===== src/rtl/adc_acq_scheduler_pkg.sv =====
// adc_sched_pkg: FSM encoding, timing constants and sizing helper shared by adc_acq_scheduler
package adc_sched_pkg;
   localparam logic [2:0] ST_IDLE = 3'd0, ST_TRIG = 3'd1, ST_CONV = 3'd2, ST_HOLD = 3'd3, ST_DONE = 3'd4;
   typedef enum logic [2:0] {
      IDLE = ST_IDLE,
      TRIG = ST_TRIG,
      CONV = ST_CONV,
      HOLD = ST_HOLD,
      DONE = ST_DONE
   } state_t;
   localparam int MIN_PERIOD = 2;
   function automatic int clog2(input int n);
      int r;
      r = 0;
      for (int i = 0; i < 31; i++) if ((1 << i) < n) r = i + 1;
      return r;
   endfunction
endpackage


===== src/rtl/adc_acq_scheduler_if.sv =====
// adc_acq_scheduler_if: trigger/done/sample bus between the scheduler (master) and the ADC control block (slave)
interface adc_acq_scheduler_if #(parameter int DW = 32);
   logic adc_trigger;
   logic adc_done;
   logic adc_wr;
   logic [DW-1:0] adc_data;
   modport master (output adc_trigger, input adc_done, adc_wr, adc_data);
   modport slave (input adc_trigger, output adc_done, adc_wr, adc_data);
endinterface


===== src/rtl/adc_acq_scheduler_fifo.sv =====
// sync_fifo_fwft: first-word-fall-through sample FIFO; a write on a full FIFO is dropped unless a pop frees the slot
module sync_fifo_fwft import adc_sched_pkg::*; #(
   parameter int W = 32,
   parameter int DEPTH = 16,
   localparam int AW = clog2(DEPTH)
) (
   input  logic          clk,
   input  logic          rst,
   input  logic          wr,
   input  logic          rd,
   input  logic [W-1:0]  din,
   output logic [W-1:0]  dout,
   output logic          empty,
   output logic          drop,
   output logic [AW:0]   count
);
   logic [W-1:0] mem [DEPTH];
   logic [AW-1:0] wp, rp;
   logic full, push, pop;
   assign empty = count == '0;
   assign full = count == (AW+1)'(DEPTH);
   assign pop = rd && !empty;
   assign push = wr && (!full || pop);
   assign drop = wr && !push;
   assign dout = mem[rp];
   always_ff @(posedge clk)
      if (push) mem[wp] <= din;
   always_ff @(posedge clk)
      if (rst) begin
         wp <= '0;
         rp <= '0;
         count <= '0;
      end else begin
         wp <= wp + AW'(push);
         rp <= rp + AW'(pop);
         count <= count + (AW+1)'(push) - (AW+1)'(pop);
      end
endmodule


===== src/rtl/adc_acq_scheduler.sv =====
// adc_acq_scheduler: periodic ADC trigger scheduler with sample capture FIFO
// ADC_SCHED_TSTAMP_EN: when defined, a free-running timestamp is stored with each sample
module adc_acq_scheduler import adc_sched_pkg::*; #(
   parameter int DW = 32,
   parameter int FIFO_DEPTH = 16,
   parameter int TSW = 32
) (
   input  logic                        clk,
   input  logic                        rst,
   input  logic                        start,
   input  logic                        stop,
   input  logic [31:0]                 period,
   input  logic [15:0]                 nframes,
   adc_acq_scheduler_if.master         adc,
   input  logic                        rd_en,
   output logic [DW-1:0]               rd_data,
   output logic [TSW-1:0]              rd_ts,
   output logic                        empty,
   output logic [clog2(FIFO_DEPTH):0]  fifo_count,
   output logic                        busy,
   output logic                        overflow,
   output logic                        overrun,
   output logic [15:0]                 frame_cnt
);
   state_t state;
   logic [31:0] timer, plen;
   logic stop_q, stop_seen, expire, last, go, drop, trig;
   assign plen = period < 32'(MIN_PERIOD) ? 32'(MIN_PERIOD) : period;
   // timer counts cycles since the trigger, so expiry at plen-1 re-triggers exactly plen cycles later
   assign expire = timer >= plen - 32'd1;
   assign stop_seen = stop_q || stop;
   assign last = nframes != '0 && frame_cnt + 16'd1 == nframes;
   assign go = state == IDLE && start && !stop;
   assign adc.adc_trigger = trig;
   always_ff @(posedge clk)
      if (rst) begin
         state <= IDLE;
         trig <= 1'b0;
         busy <= 1'b0;
         stop_q <= 1'b0;
         overrun <= 1'b0;
         frame_cnt <= '0;
         timer <= '0;
      end else begin
         trig <= 1'b0;
         timer <= timer + 32'(timer != '1);
         if (stop && state != IDLE) stop_q <= 1'b1;
         case (state)
            IDLE: if (go) begin
               state <= TRIG;
               trig <= 1'b1;
               busy <= 1'b1;
               timer <= '0;
               stop_q <= 1'b0;
               overrun <= 1'b0;
               frame_cnt <= '0;
            end
            TRIG: state <= CONV;
            CONV: if (adc.adc_done) begin
               frame_cnt <= frame_cnt + 16'd1;
               if (last || stop_seen) state <= DONE;
               else if (expire) begin
                  overrun <= 1'b1;
                  state <= TRIG;
                  trig <= 1'b1;
                  timer <= '0;
               end else state <= HOLD;
            end
            HOLD: if (expire) begin
               if (stop_seen) state <= DONE;
               else begin
                  state <= TRIG;
                  trig <= 1'b1;
                  timer <= '0;
               end
            end
            default: begin
               state <= IDLE;
               busy <= 1'b0;
               stop_q <= 1'b0;
            end
         endcase
      end
   always_ff @(posedge clk)
      if (rst) overflow <= 1'b0;
      else overflow <= (overflow && !go) || drop;
`ifdef ADC_SCHED_TSTAMP_EN
   localparam int FW = DW + TSW;
   logic [TSW-1:0] ts;
   logic [FW-1:0] head;
   always_ff @(posedge clk)
      if (rst) ts <= '0;
      else ts <= ts + TSW'(1);
   assign {rd_ts, rd_data} = head;
   sync_fifo_fwft #(.W(FW), .DEPTH(FIFO_DEPTH)) fifo (
      .clk, .rst, .wr(adc.adc_wr), .rd(rd_en), .din({ts, adc.adc_data}),
      .dout(head), .empty, .drop, .count(fifo_count)
   );
`else
   assign rd_ts = '0;
   sync_fifo_fwft #(.W(DW), .DEPTH(FIFO_DEPTH)) fifo (
      .clk, .rst, .wr(adc.adc_wr), .rd(rd_en), .din(adc.adc_data),
      .dout(rd_data), .empty, .drop, .count(fifo_count)
   );
`endif
endmodule


===== src/flat_wrapper.sv =====
// flat-port wrapper written by rule: the top's interface ports become plain ports
module adc_acq_scheduler_flat import adc_sched_pkg::*;
#(
   parameter int DW = 32,
   parameter int FIFO_DEPTH = 16,
   parameter int TSW = 32
)
  (clk, rst, start, stop, period, nframes, rd_en, rd_data, rd_ts, empty, fifo_count, busy, overflow, overrun, frame_cnt, adc_adc_trigger, adc_adc_done, adc_adc_wr, adc_adc_data);
  adc_acq_scheduler_if #(.DW(DW)) adc_i ();
  input  logic clk;
  input  logic rst;
  input  logic start;
  input  logic stop;
  input  logic [31:0] period;
  input  logic [15:0] nframes;
  input  logic rd_en;
  output logic [DW-1:0] rd_data;
  output logic [TSW-1:0] rd_ts;
  output logic empty;
  output logic [clog2(FIFO_DEPTH):0] fifo_count;
  output logic busy;
  output logic overflow;
  output logic overrun;
  output logic [15:0] frame_cnt;
  output wire logic [$bits(adc_i.adc_trigger)-1:0] adc_adc_trigger;
  input wire logic [$bits(adc_i.adc_done)-1:0] adc_adc_done;
  input wire logic [$bits(adc_i.adc_wr)-1:0] adc_adc_wr;
  input wire logic [$bits(adc_i.adc_data)-1:0] adc_adc_data;
  assign adc_adc_trigger = adc_i.adc_trigger;
  assign adc_i.adc_done = adc_adc_done;
  assign adc_i.adc_wr = adc_adc_wr;
  assign adc_i.adc_data = adc_adc_data;
  adc_acq_scheduler #(.DW(DW), .FIFO_DEPTH(FIFO_DEPTH), .TSW(TSW)) u_core (.clk(clk), .rst(rst), .start(start), .stop(stop), .period(period), .nframes(nframes), .adc(adc_i), .rd_en(rd_en), .rd_data(rd_data), .rd_ts(rd_ts), .empty(empty), .fifo_count(fifo_count), .busy(busy), .overflow(overflow), .overrun(overrun), .frame_cnt(frame_cnt));
endmodule

===== config.mk =====
export PLATFORM = asap7
export DESIGN_NAME = adc_acq_scheduler_flat
export DESIGN_NICKNAME = d
export VERILOG_FILES = /design/src/rtl/adc_acq_scheduler_pkg.sv /design/src/rtl/adc_acq_scheduler_if.sv /design/src/rtl/adc_acq_scheduler_fifo.sv /design/src/rtl/adc_acq_scheduler.sv /design/src/flat_wrapper.sv
export SDC_FILE = /design/constraint.sdc
export NUM_CORES = 1
export LEC_CHECK = 0
export ABC_AREA = 1
export BUFFER_PORTS_ARGS = -buffer_cell BUFx2_ASAP7_75t_R
export CAP_MARGIN = 20
export CORE_MARGIN = 2
export CORE_UTILIZATION = 60
export CORNER = TC
export CTS_BUF_LIST = BUFx4_ASAP7_75t_R BUFx8_ASAP7_75t_R BUFx16f_ASAP7_75t_R
export DETAILED_ROUTE_END_ITERATION = 10
export GPL_TIMING_DRIVEN = 0
export PLACE_DENSITY = 0.9
export SYNTH_ARGS = -nofsm -noshare
export SYNTH_HDL_FRONTEND = slang
export SYNTH_SLANG_ARGS = --single-unit
export TNS_END_PERCENT = 50

===== constraint.sdc =====
# times in ps, capacitances in fF
create_clock -name clk -period 980 [get_ports clk]
set_clock_uncertainty 10 [all_clocks]
set_input_delay 98 -clock clk [delete_from_list [all_inputs] [get_ports clk]]
set_output_delay 98 -clock clk [all_outputs]
set_load 1 [all_outputs]

==> qor.txt <==
status - finished, final reports clean
CP bufs+invs - 5
hold buffers post-CTS - 0
Post-synth top cells - AO21x1, DFFHQNx1, NAND2x1
Worst path most repeated cell - BUFx2
max_cap viols - 0
share of the synthesized area in the top cell type - 0.382
layout cell share with drive strength beyond 1 - 0.258
synthesized area - 444 sq um
CP top delay family - buffers and inverters
io pins - 177
TritonCTS clock tree - done
slew margin rel. - 0.561
DR WL/cell - 3.10 microns
max-slew violation count - 0
H-tree Lvls - 1
nature of the critical path startpoint - register
RR Endpoint - u_core.timer[31]$_SDFF_PP0_
RSZ-0062 raised after global routing - no
Final min period - 612 ps
Starting Density - 0.606
synth unique cells - 39
crit path max fanout - 10
first drt pass iteration count - 6
Max VDD drop - 0.00396 V
actual slew at the worst max-slew pin - 140 ps
Leak Pwr - 442 nW
Synth Instances - 3475
pin count of the biggest net entering global routing - 27
pwr dens - 4580 mW/mm^2
Fmax - 1.64 GHz
Hold Vio Cnt, Final - 0
Via Count - 33700
Worst Hold Class - in2reg
Sink Count - 581
clk slew on worst S/H paths - 20 ps
CP max stage cell - DFFHQNx1
CP max stage delay - 79 ps
# setup viols final - 0
via/cell ratio - 8.51
crit path from - u_core.fifo.rp[0]$_SDFF_PP0_
clock root buffer - BUFx8
Avg Cell Area, Syn - 0.128 sq um
#FFs+latches synth - 581
crit path kind - reg2out
R2R Setup Slk - 472 ps
Chip Height - 31.2 microns
Gates resized, CTS repair - 0
WP depth - 8
Antenna Nets Post-Route - 0
residual DRC count - 0
dominant cell type by area after synthesis - DFFHQNx1
most common cell in the synthesized netlist - AO21x1
IO Port Bufs - 141
Setup crit end kind - output pin
Most used DFF post-synth - DFFHQNx1
total CTS buffers - 30
Setup TNS Final - 0 ps
reg2reg start - u_core.timer[26]$_SDFF_PP0_
Final HPWL DP - 8.52 mm
hold_ws - 6.25 ps
Placer Congestion - 0.647
synth warn - 1
worst-path cell chain - INVx1 -> BUFx2 -> BUFx2 -> BUFx2 -> AOI21x1 -> OR3x1 -> AO32x1 -> BUFx2
Seq/Total Area, Yosys - 0.382
GRT overflow - 0
worst skew pair latency - 106 ps
num rows - 100
n_diodes - 0
net count reported at finish - 3767
Layout area overhead - 7.12%
total track usage - 0.146
R2R depth - 14
Die Footprint - 973 sq um
Setup Buffers After CTS - 0
worst setup path endpoint - rd_data[29]
initial drt markers - 779
Longest Clk Path Bufs - 3
global-route wire length before repair - 17.6 mm
vias in the first global route - 29500
CP Data Required Time - 872 ps
DRT Wirelength - 12.3 mm
PnR Total Power - 0.00218 W
core area - 732 sq um
overall die width - 31.2 microns
largest cells by area after synthesis - DFFHQNx1, AO21x1, NAND2x1, NOR2x1, OA21x2
ys async rst share - 0
Tcrit/Tclk final - 0.624
Worst Path Arrival - 504 ps
==> worst min-delay path by stage <==
stage          cells past startpoint                     endpoint  slack [ps]                   startpoint
6_report                           2   u_core.overflow$_SDFF_PP0_           6                   adc_adc_wr
5_1_grt                            2   u_core.overflow$_SDFF_PP0_           2                   adc_adc_wr
4_1_cts                            2   u_core.overflow$_SDFF_PP0_           2                   adc_adc_wr
3_5_place_dp                       1  u_core.overrun$_SDFFE_PP0P_          45  u_core.overrun$_SDFFE_PP0P_
3_3_place_gp                       1  u_core.overrun$_SDFFE_PP0P_          45  u_core.overrun$_SDFFE_PP0P_
2_1_floorplan                      1  u_core.overrun$_SDFFE_PP0P_          42  u_core.overrun$_SDFFE_PP0P_
==> kinds of logic after synthesis <==
group	count (synthesis)	synth area share
AOI/OAI and AO/OA	1251	0.279
xor gates and xnor gates	62	0.0225
adders and majority gates	6	0.00194
buffers and inverters	464	0.0680
DFF	581	0.382
other	1	0.0000986
and+or+nand+nor	1110	0.246
==> worst reg2reg max path, delay by kind of cell, from the launching register on <==
kind / cells / stage delay (ps)
and+or+nand+nor: 11 / 338
AOI/OAI and AO/OA: 2 / 43
buffers and inverters: 1 / 38
DFF: 1 / 73
==> area by class of cell <==
type | count | area (sq um)
Buffer | 300 | 22.9
Clock buffer | 39 | 10.9
Clock inverter | 17 | 1.74
Fill cell | 3627 | 257
Inverter | 164 | 7.22
Multi-Input combinational cell | 2429 | 244
Sequential cell | 581 | 169
Tap cell | 251 | 7.32
Tie cell | 32 | 1.40
Timing Repair Buffer | 141 | 10.3
==> metrics by stage <==
step                      setup WS (ps)  cells  area (sq um)  utilization
after detailed placement            347   3898           463        0.632
after CTS                           385   3954           475        0.649
after global routing                368   3954           475        0.649
after floorplan                     413   3506           445            -
after global placement              352   3898           463        0.632
final                               368   3954           475        0.649
==> sequential cells by signal, indices dropped and copies added (netlist names) <==
name and flops:
u_core.busy 1, u_core.fifo.wp 4, u_core.frame_cnt 16, u_core.overrun 1
u_core.fifo.mem 512, u_core.stop_q 1, u_core.state 3, u_core.fifo.count 5
u_core.overflow 1, u_core.adc.adc_trigger 1, u_core.timer 32, u_core.fifo.rp 4
==> cell usage in the layout (no fill, tap or decap), drive strengths merged, types with 63 or more instances in the layout <==
cell type and instances:
OR3 97, INV 179, DFFHQN 581, BUF 480, NOR2 390, OA21 283, AND3 63, AO21 620
NAND2 399, AOI21 240
==> power by group <==
part / leakage [nW] / total [W] / internal [W] / switching [W]
logic: 298 / 0.000741 / 0.000335 / 0.000406
clock network: 18.4 / 0.000495 / 0.000242 / 0.000254
registers: 126 / 0.000942 / 0.000868 / 0.0000737
==> layer usage <==
layer	part of all wire	GRT usage	routed length (microns)	up-vias
M6	0.0015	0	19	2
M7	0	0	0	-
M1	-	-	-	12000
M5	0.041	0.0344	506	21
M2	0.30	0.320	3670	17900
M4	0.19	0.0720	2390	444
M3	0.46	0.288	5670	3332
Power figures use the tool's default switching activity.
